[src/rtl/iter_shift_ctrl_if.sv]
// Request/response bundle for the iterative shifter: the requester drives the
// request fields, and the shifter answers with status and result.
`ifndef INST_ID_LEN
`define INST_ID_LEN 8
`endif
`ifndef NONE_ID
`define NONE_ID 8'h00
`endif
`ifndef SLLI_ID
`define SLLI_ID 8'h01
`endif
`ifndef SRLI_ID
`define SRLI_ID 8'h02
`endif
`ifndef SRAI_ID
`define SRAI_ID 8'h03
`endif

interface iter_shift_ctrl_if #(
  parameter int XLEN    = 32,
  parameter int SHAMT_W = 5
);
  logic                    start;
  logic [`INST_ID_LEN-1:0] instr_id;
  logic [XLEN-1:0]         rs1_data;
  logic [SHAMT_W-1:0]      shamt;
  logic                    flush;
  logic                    ready;
  logic                    busy;
  logic                    done;
  logic [XLEN-1:0]         result;
  logic                    err;

  modport master (
    output start, instr_id, rs1_data, shamt, flush,
    input  ready, busy, done, result, err
  );

  modport slave (
    input  start, instr_id, rs1_data, shamt, flush,
    output ready, busy, done, result, err
  );
endinterface

[src/rtl/iter_shift_ctrl.sv]
// Multi-cycle immediate shifter (SLLI/SRLI/SRAI): one bit position per cycle,
// so a shift by N takes N+1 cycles from accept to the done pulse.
`ifndef INST_ID_LEN
`define INST_ID_LEN 8
`endif
`ifndef NONE_ID
`define NONE_ID 8'h00
`endif
`ifndef SLLI_ID
`define SLLI_ID 8'h01
`endif
`ifndef SRLI_ID
`define SRLI_ID 8'h02
`endif
`ifndef SRAI_ID
`define SRAI_ID 8'h03
`endif

module iter_shift_ctrl #(
  parameter int XLEN    = 32,
  parameter int SHAMT_W = 5
) (
  input logic               clk,
  input logic               rst,
  iter_shift_ctrl_if.slave  bus
);

  typedef enum logic [1:0] {
    S_IDLE  = 2'd0,
    S_SHIFT = 2'd1,
    S_DONE  = 2'd2
  } state_t;

  typedef enum logic [1:0] {
    OP_SLL = 2'd0,
    OP_SRL = 2'd1,
    OP_SRA = 2'd2
  } op_t;

  state_t               r_state;
  state_t               w_state_nxt;
  op_t                  r_op;
  op_t                  w_op;
  logic [XLEN-1:0]      r_opnd;
  logic [XLEN-1:0]      r_result;
  logic [SHAMT_W-1:0]   r_count;
  logic                 r_err;
  logic                 w_supported;
  logic                 w_accept;
  logic                 w_last_step;
  logic [XLEN-1:0]      w_shifted;

  function automatic logic [XLEN-1:0] shift_one(input op_t op, input logic [XLEN-1:0] v);
    logic signed [XLEN-1:0] sv;
    sv = $signed(v);
    case (op)
      OP_SLL:  shift_one = {v[XLEN-2:0], 1'b0};
      OP_SRL:  shift_one = {1'b0, v[XLEN-1:1]};
      OP_SRA:  shift_one = $unsigned(sv >>> 1);
      default: shift_one = v;
    endcase
  endfunction

  always_comb begin
    w_op        = OP_SLL;
    w_supported = 1'b1;
    case (bus.instr_id)
      `SLLI_ID: w_op = OP_SLL;
      `SRLI_ID: w_op = OP_SRL;
      `SRAI_ID: w_op = OP_SRA;
      default:  w_supported = 1'b0;
    endcase
  end

  assign w_accept    = bus.start & (r_state == S_IDLE) & ~bus.flush;
  assign w_last_step = (r_count == SHAMT_W'(1));
  assign w_shifted   = shift_one(r_op, r_opnd);

  always_ff @(posedge clk or posedge rst) begin
    if (rst) r_state <= S_IDLE;
    else     r_state <= w_state_nxt;
  end

  always_comb begin
    w_state_nxt = r_state;
    case (r_state)
      S_IDLE: begin
        if (w_accept) begin
          if (!w_supported || (bus.shamt == '0)) w_state_nxt = S_DONE;
          else                                   w_state_nxt = S_SHIFT;
        end
      end
      S_SHIFT: begin
        if (bus.flush)        w_state_nxt = S_IDLE;
        else if (w_last_step) w_state_nxt = S_DONE;
      end
      S_DONE:  w_state_nxt = S_IDLE;
      default: w_state_nxt = S_IDLE;
    endcase
  end

  // Working operand: loaded on accept, shifted one bit per SHIFT cycle
  always_ff @(posedge clk) begin
    if (w_accept) begin
      r_opnd <= bus.rs1_data;
      r_op   <= w_op;
    end else if (r_state == S_SHIFT) begin
      r_opnd <= w_shifted;
    end
  end

  // Result/err only change on entry to DONE, so result holds between ops
  always_ff @(posedge clk or posedge rst) begin
    if (rst) begin
      r_count  <= '0;
      r_result <= '0;
      r_err    <= 1'b0;
    end else begin
      case (r_state)
        S_IDLE: begin
          if (w_accept) begin
            r_count <= w_supported ? bus.shamt : '0;
            if (!w_supported || (bus.shamt == '0)) begin
              r_result <= w_supported ? bus.rs1_data : '0;
              r_err    <= ~w_supported;
            end
          end
        end
        S_SHIFT: begin
          if (bus.flush) begin
            r_count <= '0;
          end else begin
            r_count <= r_count - SHAMT_W'(1);
            if (w_last_step) begin
              r_result <= w_shifted;
              r_err    <= 1'b0;
            end
          end
        end
        default: r_count <= '0;
      endcase
    end
  end

  always_comb begin
    bus.ready  = (r_state == S_IDLE);
    bus.busy   = (r_state == S_SHIFT) || (r_state == S_DONE);
    bus.done   = (r_state == S_DONE);
    bus.err    = (r_state == S_DONE) && r_err;
    bus.result = r_result;
  end

endmodule

[src/flat_wrapper.sv]
// flat-port wrapper written by rule: the top's interface ports become plain ports
module iter_shift_ctrl_flat 
#(
  parameter int XLEN    = 32,
  parameter int SHAMT_W = 5
)
  (clk, rst, bus_start, bus_instr_id, bus_rs1_data, bus_shamt, bus_flush, bus_ready, bus_busy, bus_done, bus_result, bus_err);
  iter_shift_ctrl_if #(.XLEN(XLEN), .SHAMT_W(SHAMT_W)) bus_i ();
  input logic clk;
  input logic rst;
  input wire logic [$bits(bus_i.start)-1:0] bus_start;
  input wire logic [$bits(bus_i.instr_id)-1:0] bus_instr_id;
  input wire logic [$bits(bus_i.rs1_data)-1:0] bus_rs1_data;
  input wire logic [$bits(bus_i.shamt)-1:0] bus_shamt;
  input wire logic [$bits(bus_i.flush)-1:0] bus_flush;
  output wire logic [$bits(bus_i.ready)-1:0] bus_ready;
  output wire logic [$bits(bus_i.busy)-1:0] bus_busy;
  output wire logic [$bits(bus_i.done)-1:0] bus_done;
  output wire logic [$bits(bus_i.result)-1:0] bus_result;
  output wire logic [$bits(bus_i.err)-1:0] bus_err;
  assign bus_i.start = bus_start;
  assign bus_i.instr_id = bus_instr_id;
  assign bus_i.rs1_data = bus_rs1_data;
  assign bus_i.shamt = bus_shamt;
  assign bus_i.flush = bus_flush;
  assign bus_ready = bus_i.ready;
  assign bus_busy = bus_i.busy;
  assign bus_done = bus_i.done;
  assign bus_result = bus_i.result;
  assign bus_err = bus_i.err;
  iter_shift_ctrl #(.XLEN(XLEN), .SHAMT_W(SHAMT_W)) u_core (.clk(clk), .rst(rst), .bus(bus_i));
endmodule
[config.mk]
export PLATFORM = asap7
export DESIGN_NAME = iter_shift_ctrl_flat
export DESIGN_NICKNAME = d
export VERILOG_FILES = /design/src/rtl/iter_shift_ctrl_if.sv /design/src/rtl/iter_shift_ctrl.sv /design/src/flat_wrapper.sv
export SDC_FILE = /design/constraint.sdc
export NUM_CORES = 1
export LEC_CHECK = 0
export ABC_AREA = 1
export BUFFER_PORTS_ARGS = -buffer_cell BUFx2_ASAP7_75t_R
export CORE_MARGIN = 1.2
export CORE_UTILIZATION = 63
export CORNER = BC
export DETAILED_ROUTE_END_ITERATION = 6
export PLACE_DENSITY = 0.95
export REMOVE_ABC_BUFFERS = 1
export SYNTH_ARGS = -nofsm -noshare
export SYNTH_HDL_FRONTEND = slang
export SYNTH_SLANG_ARGS = --single-unit
export TNS_END_PERCENT = 20
[constraint.sdc]
# times in ps, capacitances in fF
create_clock -name clk -period 330 [get_ports clk]
set_input_delay 33 -clock clk [delete_from_list [all_inputs] [get_ports clk]]
set_output_delay 33 -clock clk [all_outputs]
set_load 5 [all_outputs]
==> impl_metrics.csv, run 1 <==
group,metric,value,unit
route,wl_per_cell,1.88,um
worst_setup_path,crit_arrival,217,ps
worst_setup_path,critical_path.max_fanout,17,
finish,final_nets,837,
yosys,syn_area,81.2,sq um
yosys,async_reset_ff_share,54.1,%
run_status,outcome,"completed",
yosys,synthCells,642,
die,die-area,189,sq um
finish,utilization,75.3,%
worst_setup_path,required,297,ps
placement,placed_cells,824,
finish,n_fill_cell,570,
clocking,numCtsBuffers,9,
yosys,yosys-top-cells-area,"DFFASRHQNx1 19%, DFFHQNx1 12%, NAND2x1 12%",
yosys,yosys_warnings,1,
die,rows,41,
clocking,cts_tree,"built",
min_path,hold_class,"primary input to flop",
route,drtAntennaViolNets,0,
clocking,cts_setup_buffers,0,
sta,finalHoldViolCount,0,
global_routing,grt_use_total,10.6,%
sta,setup_violations,0,
die,die_x,13.7,um
finish,layout_common_cells,"120 x BUFx2, 110 x INVx1, 109 x NAND2x1",
yosys,yosysSeqAreaShare,30.9,%
die,start_util,65.0,%
global_routing,grt_max_degree,41,
clocking,cts_max_path_buffers,2,
sta,fin_skew,3.30,ps
yosys,ys_seq_elements,74,
pwr,fin_total_pwr,1.03,mW
placement,gp_congestion,0.539,
finish,synthToLayoutAreaGrowth,15.9,%
die,io_pins,85,
clocking,clk_latency,48,ps
global_routing,overflow,0,
sta,relSlewSlack,58.2,%
finish,fin_cells,875,
worst_setup_path,r2r_start,"u_core.r_state[0]",
route,vias,5840,
route,dr.first_iter.drc_count,89,
sta,fin_crit,250,ps
route,wirelength,1640,um
finish,drive_gt1_share,28.9,%
pwr,p_per_area,10900,nW/um^2
global_routing,first_global_vias,5753,
clocking,htree_levels,3,
sta,drv_slew,0,
pwr,p_leak,51.7,nW
die,core_area,125,sq um
sta,setup_slack,80.1,ps
yosys,synth_top_area_cell,"DFFASRHQNx1",
global_routing,grt_pass1_wl,2680,um
placement,pre_cts_ws,110,ps
placement,hpwlAfterDp,1150,um
yosys,ys.flop_type,"DFFASRHQNx1",
route,dr.pass1.iters,3,
job,drv_cap,0,
finish,mostFrequentLayoutCell,"BUFx2",
sta,rsz0062_at_grt,"no",
worst_setup_path,criticalPathCategory,"flop to output port",
clocking,clk_pin_slew,18,ps
sta,min_period_over_period,75.7,%
pwr,peakVddDrop,6.33,mV
finish,n_antenna_cell,0,
route,vias_per_cell,6.67,
yosys,syn_area_per_cell,0.126,sq um
sta,fmax,4.00,GHz
route,drc_errors,0,
placement,portBuffers,84,
sta,tightest_slew,134,ps
die,die_h,13.7,um
min_path,min_from,"bus_shamt[4]",
clocking,hold_buffers,30,
clocking,cts_resized,0,
clocking,cts.sinks,74,
yosys,synthDistinctLibCells,28,
worst_setup_path,setup.worst_path.start_class,"flop",
yosys,yosysTopAreaCellShare,18.7,%
clocking,cts_root_buf,"BUFx4",
worst_setup_path,endpoint_kind,"output port",
worst_setup_path,crit_path_start,"u_core.r_state[0]",
==> cell families (layout without fill, tap and decap cells) <==
logic type	Yosys count	in the layout	synth area share, %
buffers and inverters	151	263	9.95
XOR/XNOR	2	2	0.395
other	1	40	0.0539
flip-flops	74	74	30.9
AO/OA/AOI/OAI	147	147	22.3
AND/OR/NAND/NOR	267	267	36.4
==> state kept, by name (all words and copies together) (netlist names) <==
signal / flops
u_core.bus.result: 32
u_core.r_count: 5
u_core.r_err: 1
u_core.r_op: 2
u_core.r_opnd: 32
u_core.r_state: 2
==> worst max-delay path: stages (launching register included) <==
cell and delay (ps):
DFFASRHQNx1 61, NOR2x2 25, BUFx3 38, OR2x2 23, BUFx2 19
==> per-stage QoR <==
step / instance area [sq um] / hold slack, ps / TNS, ps
after floorplan: 79.8 / 35.2 / -8898
after global placement: 89.7 / 47.0 / 0
after detailed placement: 89.7 / 47.9 / 0
after CTS: 93.7 / 0.0853 / 0
after global routing: 94.1 / 0.181 / 0
final: 94.1 / 2.32 / 0
==> worst paths after layout <==
check                                   endpoint  slack, ps  cells after the start
min                            u_core.r_count[4]          2                      3
min reg2reg                 u_core.bus.result[3]         48                      3
max in group asynchronous  u_core.bus.result[10]        293                      3
min in group asynchronous  u_core.bus.result[26]         12                      3
max                                     bus_busy         80                      4
max reg2reg                u_core.bus.result[15]         90                      8
==> cells in the mapped netlist (2+ instances only) <==
cell,number
AOI21x1,37
NOR2x2,59
DFFHQNx1,34
NAND3x1,34
OAI22x1,3
AND2x2,6
INVx2,3
BUFx2,34
INVx1,110
AO21x1,2
NAND2x1,109
BUFx6f,2
AO221x1,2
NAND2x2,4
AOI22x1,32
AND3x1,3
OA21x2,4
OAI21x1,66
DFFASRHQNx1,40
NOR2x1,50
==> area by class of cell <==
cell class / instances / area, sq um / area share, %
Multi-Input combinational cell: 416 / 48.0 / 51.0
Sequential cell: 74 / 25.1 / 26.7
Timing Repair Buffer: 134 / 10.1 / 10.7
Inverter: 113 / 4.99 / 5.30
Tap cell: 82 / 2.39 / 2.54
Tie cell: 40 / 1.75 / 1.86
Clock buffer: 13 / 1.57 / 1.67
Clock inverter: 3 / 0.233 / 0.248
==> layer usage <==
metal	vias up	track usage, %	routed length [um]
M7	-	0	0
M3	374	23.2	888
M1	2256	-	-
M4	68	2.32	159
M2	3142	22.4	535
M5	0	3.59	59
M6	0	0	0
==> power by group <==
part / total [mW] / internal, mW / switching, mW
registers: 0.404 / 0.374 / 0.0306
clock network: 0.249 / 0.122 / 0.127
logic: 0.376 / 0.131 / 0.245
Power figures use the tool's default switching activity.
==> run 2, diff against run 1 <==
--- a/config.mk
+++ b/config.mk
@@ -8,10 +8,10 @@
 export ABC_AREA = 1
 export BUFFER_PORTS_ARGS = -buffer_cell BUFx2_ASAP7_75t_R
 export CORE_MARGIN = 1.2
-export CORE_UTILIZATION = 63
+export CORE_UTILIZATION = 59
 export CORNER = BC
 export DETAILED_ROUTE_END_ITERATION = 6
-export PLACE_DENSITY = 0.95
+export PLACE_DENSITY = 0.91
 export REMOVE_ABC_BUFFERS = 1
 export SYNTH_ARGS = -nofsm -noshare
 export SYNTH_HDL_FRONTEND = slang
==> constraint.sdc (replaced) <==
# times in ps, capacitances in fF
create_clock -name clk -period 250 [get_ports clk]
set_input_delay 25 -clock clk [delete_from_list [all_inputs] [get_ports clk]]
set_output_delay 25 -clock clk [all_outputs]
set_load 5 [all_outputs]
==> impl_metrics.csv, run 2 (synthesis gave the netlist of run 1 again) <==
group,metric,value,unit
run_status,outcome,"completed",
clocking,cts.sinks,74,
global_routing,overflow,0,
route,dr_wl_m4,151,um
sta,setup_slack,20.6,ps
sta,fin_skew,3.20,ps
worst_setup_path,critical_path.max_fanout,17,
min_path,hold_class,"primary input to flop",
worst_setup_path,endpoint_kind,"output port",
sta,rsz0062_at_grt,"no",
finish,drive_gt1_share,30.2,%
global_routing,first_global_vias,5626,
min_path,min_from,"bus_rs1_data[30]",
clocking,cts_max_path_buffers,2,
finish,layout_common_cells,"132 x BUFx2, 110 x INVx1, 109 x NAND2x1",
die,die-area,200,sq um
route,drtAntennaViolNets,0,
worst_setup_path,r2r_end,"u_core.bus.result[13]",
worst_setup_path,cpPeakStageDelay,53,ps
placement,hpwlAfterDp,1130,um
sta,fmax,4.36,GHz
pwr,p_per_area,14600,nW/um^2
worst_setup_path,reg2reg_depth,8,
finish,mostFrequentLayoutCell,"BUFx2",
route,dr.pass1.iters,4,
route,drc_errors,0,
sta,relSlewSlack,56.7,%
worst_setup_path,r2r_slack,25,ps
finish,synthToLayoutAreaGrowth,18.0,%
worst_setup_path,setup.worst_path.start_class,"flop",
clocking,htree_levels,3,
min_path,min_path_cells,4,
clocking,clk_latency,48,ps
placement,place_area,90.2,sq um
worst_setup_path,worst-path-stages,5,
pwr,fin_total_pwr,1.40,mW
route,m2_length,539,um
sta,finalHoldViolCount,0,
sta,drv_slew,0,
worst_setup_path,crit_chain,"INVx2 -> NOR2x2 -> BUFx3 -> OR2x2 -> BUFx2",
worst_setup_path,required,225,ps
route,wl_per_cell,1.71,um
clocking,cts_root_buf,"BUFx4",
die,die_h,14.1,um
global_routing,grt_use_total,9.73,%
sta,fin_crit,229,ps
route,vias,5774,
worst_setup_path,r2r_start,"u_core.r_state[0]",
worst_setup_path,cpLargestDelayFamily,"buffers and inverters",
sta,min_period_over_period,91.8,%
clocking,numCtsBuffers,9,
route,wl_m3,778,um
finish,n_antenna_cell,0,
die,io_pins,85,
worst_setup_path,crit_arrival,204,ps
min_path,hold_end,"u_core.r_opnd[30]",
route,vias_per_cell,6.47,
placement,portBuffers,84,
route,dr.first_iter.drc_count,86,
die,rows,42,
worst_setup_path,crit_slowest_cell,"DFFASRHQNx1",
die,core_area,132,sq um
clocking,cts_tree,"built",
worst_setup_path,criticalPathCategory,"flop to output port",
finish,final_nets,852,
placement,pre_cts_ws,32.0,ps
pwr,peakVddDrop,5.59,mV
placement,gp_congestion,0.540,
global_routing,grt_pass1_wl,2550,um
global_routing,grt_max_degree,41,
job,drv_cap,0,
finish,design_area,95.7,sq um
clocking,cts_resized,0,
sta,setup_violations,0,
pwr,p_leak,53.4,nW
clocking,clk_pin_slew,19,ps
route,wirelength,1520,um
worst_setup_path,path_buf_inv,3,
sta,tns,0,ps
die,die_x,14.1,um
sta,tightest_slew,138,ps
die,start_util,61.4,%
==> run 2: repair_timing <==
action                                 in CTS  in global routing
hold buffers                               38                  8
setup buffers                               0                  0
endpoints found under the hold margin      36                  6
==> run 2: power by group <==
group | switching, mW | total (mW) | internal (mW) | leakage [nW]
Clock | 0.168 | 0.376 | 0.208 | 1.83
Combinational | 0.320 | 0.495 | 0.175 | 41.6
Sequential | 0.0388 | 0.532 | 0.493 | 9.94
Total | 0.527 | 1.40 | 0.876 | 53.4
==> run 2: cell type report <==
| class | instances | area [sq um] |
|---|---|---|
| clock buffers | 13 | 1.94 |
| clock inverters | 3 | 0.219 |
| fillers | 642 | 36.5 |
| inverters | 113 | 4.99 |
| multi-input cells | 416 | 48.0 |
| flip-flops and latches | 74 | 25.1 |
| well taps | 84 | 2.45 |
| tie cells | 40 | 1.75 |
| repair buffers | 149 | 11.4 |
==> run 2: tightest hold or removal path, cell delays in order <==
cell,delay [ps]
BUFx2,11
BUFx2,14
AOI22x1,8
NAND2x1,6
==> run 2: routing by layer <==
layer	track usage [%]	vias up	part of all wire (%)
M1	-	2286	-
M2	21.2	3135	35
M3	20.2	306	51
M4	2.90	47	9.9
M5	2.95	0	3.4
M6	0	0	0
M7	0	-	0
==> run 2: worst max path at each step <==
stage / end / startpoint / slack, ps
final: bus_busy / u_core.r_state[1] / 21
after global routing: bus_busy / u_core.r_state[1] / 12
after CTS: bus_busy / u_core.r_state[1] / 16
after detailed placement: u_core.bus.result[15] / u_core.r_state[0] / 32
after global placement: u_core.bus.result[15] / u_core.r_state[0] / 37
after floorplan: u_core.r_err / u_core.r_state[0] / -290
==> run 2: through the flow <==
step                      hold WS [ps]  util [%]  instances
after floorplan                   27.2         -        643
after global placement            41.9      68.2        830
after detailed placement          42.2      68.2        830
after CTS                        0.354      71.9        884
after global routing            0.0301      72.4        892
final                             2.40      72.4        892
==> run 3, diff against run 2 <==
--- a/config.mk
+++ b/config.mk
@@ -6,7 +6,7 @@
 export NUM_CORES = 1
 export LEC_CHECK = 0
 export ABC_AREA = 1
-export BUFFER_PORTS_ARGS = -buffer_cell BUFx2_ASAP7_75t_R
+export BUFFER_PORTS_ARGS = -buffer_cell BUFx3_ASAP7_75t_R
 export CORE_MARGIN = 1.2
 export CORE_UTILIZATION = 59
 export CORNER = BC
==> impl_metrics.csv, run 3 (synthesis gave the netlist of run 1 again) <==
group,metric,value,unit
route,dr_wl_m4,142,um
worst_setup_path,r2r_slack,24,ps
pwr,combPwrFrac,38.8,%
route,m2_length,559,um
job,drv_cap,0,
pwr,power_switching,0.514,mW
clocking,cts_setup_buffers,0,
worst_setup_path,criticalPathCategory,"flop to output port",
die,die_h,14.1,um
sta,fin_skew,2.83,ps
route,dr.first_iter.drc_count,111,
sta,finalHoldViolCount,0,
route,drc_errors,0,
die,start_util,61.4,%
clocking,clk_latency,48,ps
worst_setup_path,endpoint_kind,"output port",
clocking,cts_tree,"built",
route,drtAntennaViolNets,0,
worst_setup_path,endpoint,"bus_busy",
pwr,peakVddDrop,4.63,mV
global_routing,grt_pass1_wl,2570,um
sta,setup_violations,0,
route,wirelength,1520,um
clocking,numCtsBuffers,9,
clocking,cts_root_buf,"BUFx4",
pwr,p_leak,54.9,nW
finish,n_antenna_cell,0,
route,wl_m3,761,um
clocking,cts_resized,0,
min_path,hold_class,"primary input to flop",
placement,hpwlAfterDp,1120,um
pwr,clkPwrFrac,21.2,%
die,core_area,132,sq um
pwr,p_per_area,13700,nW/um^2
global_routing,first_global_vias,5622,
route,vias_per_cell,6.54,
sta,min_period_over_period,91.4,%
sta,fmax,4.38,GHz
sta,rsz0062_at_grt,"no",
run_status,outcome,"completed",
global_routing,grt_max_degree,41,
worst_setup_path,critical_path.max_fanout,17,
global_routing,overflow,0,
global_routing,grt_use_total,9.82,%
clocking,cts_max_path_buffers,2,
sta,tns,0,ps
finish,synthToLayoutAreaGrowth,19.6,%
pwr,p_sw_share,38.6,%
finish,final_nets,862,
finish,layout_common_cells,"110 x INVx1, 109 x NAND2x1, 99 x BUFx3",
sta,drv_slew,0,
worst_setup_path,crit_path_start,"u_core.r_state[1]",
worst_setup_path,required,225,ps
route,dr.pass1.iters,2,
worst_setup_path,r2r_start,"u_core.r_state[0]",
worst_setup_path,reg2reg_depth,7,
worst_setup_path,crit_arrival,203,ps
sta,relSlewSlack,56.9,%
die,io_pins,85,
worst_setup_path,setup.worst_path.start_class,"flop",
finish,drive_gt1_share,31.1,%
die,die_x,14.1,um
placement,portBuffers,84,
route,wl_per_cell,1.68,um
sta,tightest_slew,138,ps
clocking,htree_levels,3,
placement,gp_congestion,0.532,
die,die-area,200,sq um
worst_setup_path,r2r_end,"u_core.bus.result[29]",
finish,mostFrequentLayoutCell,"INVx1",
route,vias,5899,
clocking,cts.sinks,74,
min_path,min_path_cells,4,
pwr,power.share.sequential,39.9,%
die,rows,42,
sta,whs,2.42,ps
pwr,p_int,0.820,mW
clocking,clk_pin_slew,17,ps
route,routed.top_layer,"M5",
sta,fin_crit,228,ps
run 3: cell count changes in the layout (fill, tap and decap cells not counted), sizes merged:
cell,delta
BUF,+13
INV,-3
run 3: worst min path at each step:
stage	slack (ps)	from	to
after global placement	40	bus_rs1_data[17]	u_core.r_opnd[17]
after floorplan	27	bus_rs1_data[10]	u_core.r_opnd[10]
after global routing	0.1	bus_rs1_data[7]	u_core.r_opnd[7]
final	2	bus_rs1_data[7]	u_core.r_opnd[7]
after detailed placement	41	bus_rs1_data[23]	u_core.r_opnd[23]
after CTS	0.03	bus_rs1_data[26]	u_core.r_opnd[26]
run 3: area by class of cell:
cell class                      instances  area [sq um]
Fill cell                             644          35.2
Multi-Input combinational cell        416          48.0
Tap cell                               84          2.45
Clock buffer                           16          1.50
Inverter                              113          4.99
Timing Repair Buffer                  159          13.3
Sequential cell                        74          25.1
Tie cell                               40          1.75
run 3: critical path, cell delays in order (launching register included):
cell	delay [ps]
DFFASRHQNx1	52
INVx2	15
NOR2x2	14
BUFx3	32
OR2x2	24
BUFx3	16
run 3: stage by stage:
stage          area [sq um]  setup slack (ps)  cells  util [%]  total power, mW
2_1_floorplan          79.8              -290    643         -            0.950
3_3_place_gp           91.5              36.9    830      69.1             1.03
3_5_place_dp           91.5              32.5    830      69.1             1.04
4_1_cts                95.8              17.7    885      72.4             1.33
5_1_grt                97.0              11.0    902      73.4             1.38
6_report               97.0              21.6    902      73.4             1.33
run 3: repair_timing:
| item | in CTS | in global routing |
|---|---|---|
| hold endpoints to repair | 36 | 15 |
| hold buffers | 39 | 17 |
| setup endpoints to repair | 0 | 0 |
run 3: power groups by stage:
stage          registers (mW)  clock network [mW]  logic [mW]
6_report                0.532               0.283       0.518
4_1_cts                 0.533               0.286       0.514
3_3_place_gp            0.544                   0       0.491
5_1_grt                 0.536               0.301       0.543
2_1_floorplan           0.542                   0       0.407
3_5_place_dp            0.545                   0       0.499
run 3: routing by layer:
metal  track usage (%)  vias up
M7                   0        -
M6                   0        0
M5                3.45        0
M4                2.62       53
M3                19.8      312
M2                22.0     3228
M1                   -     2306
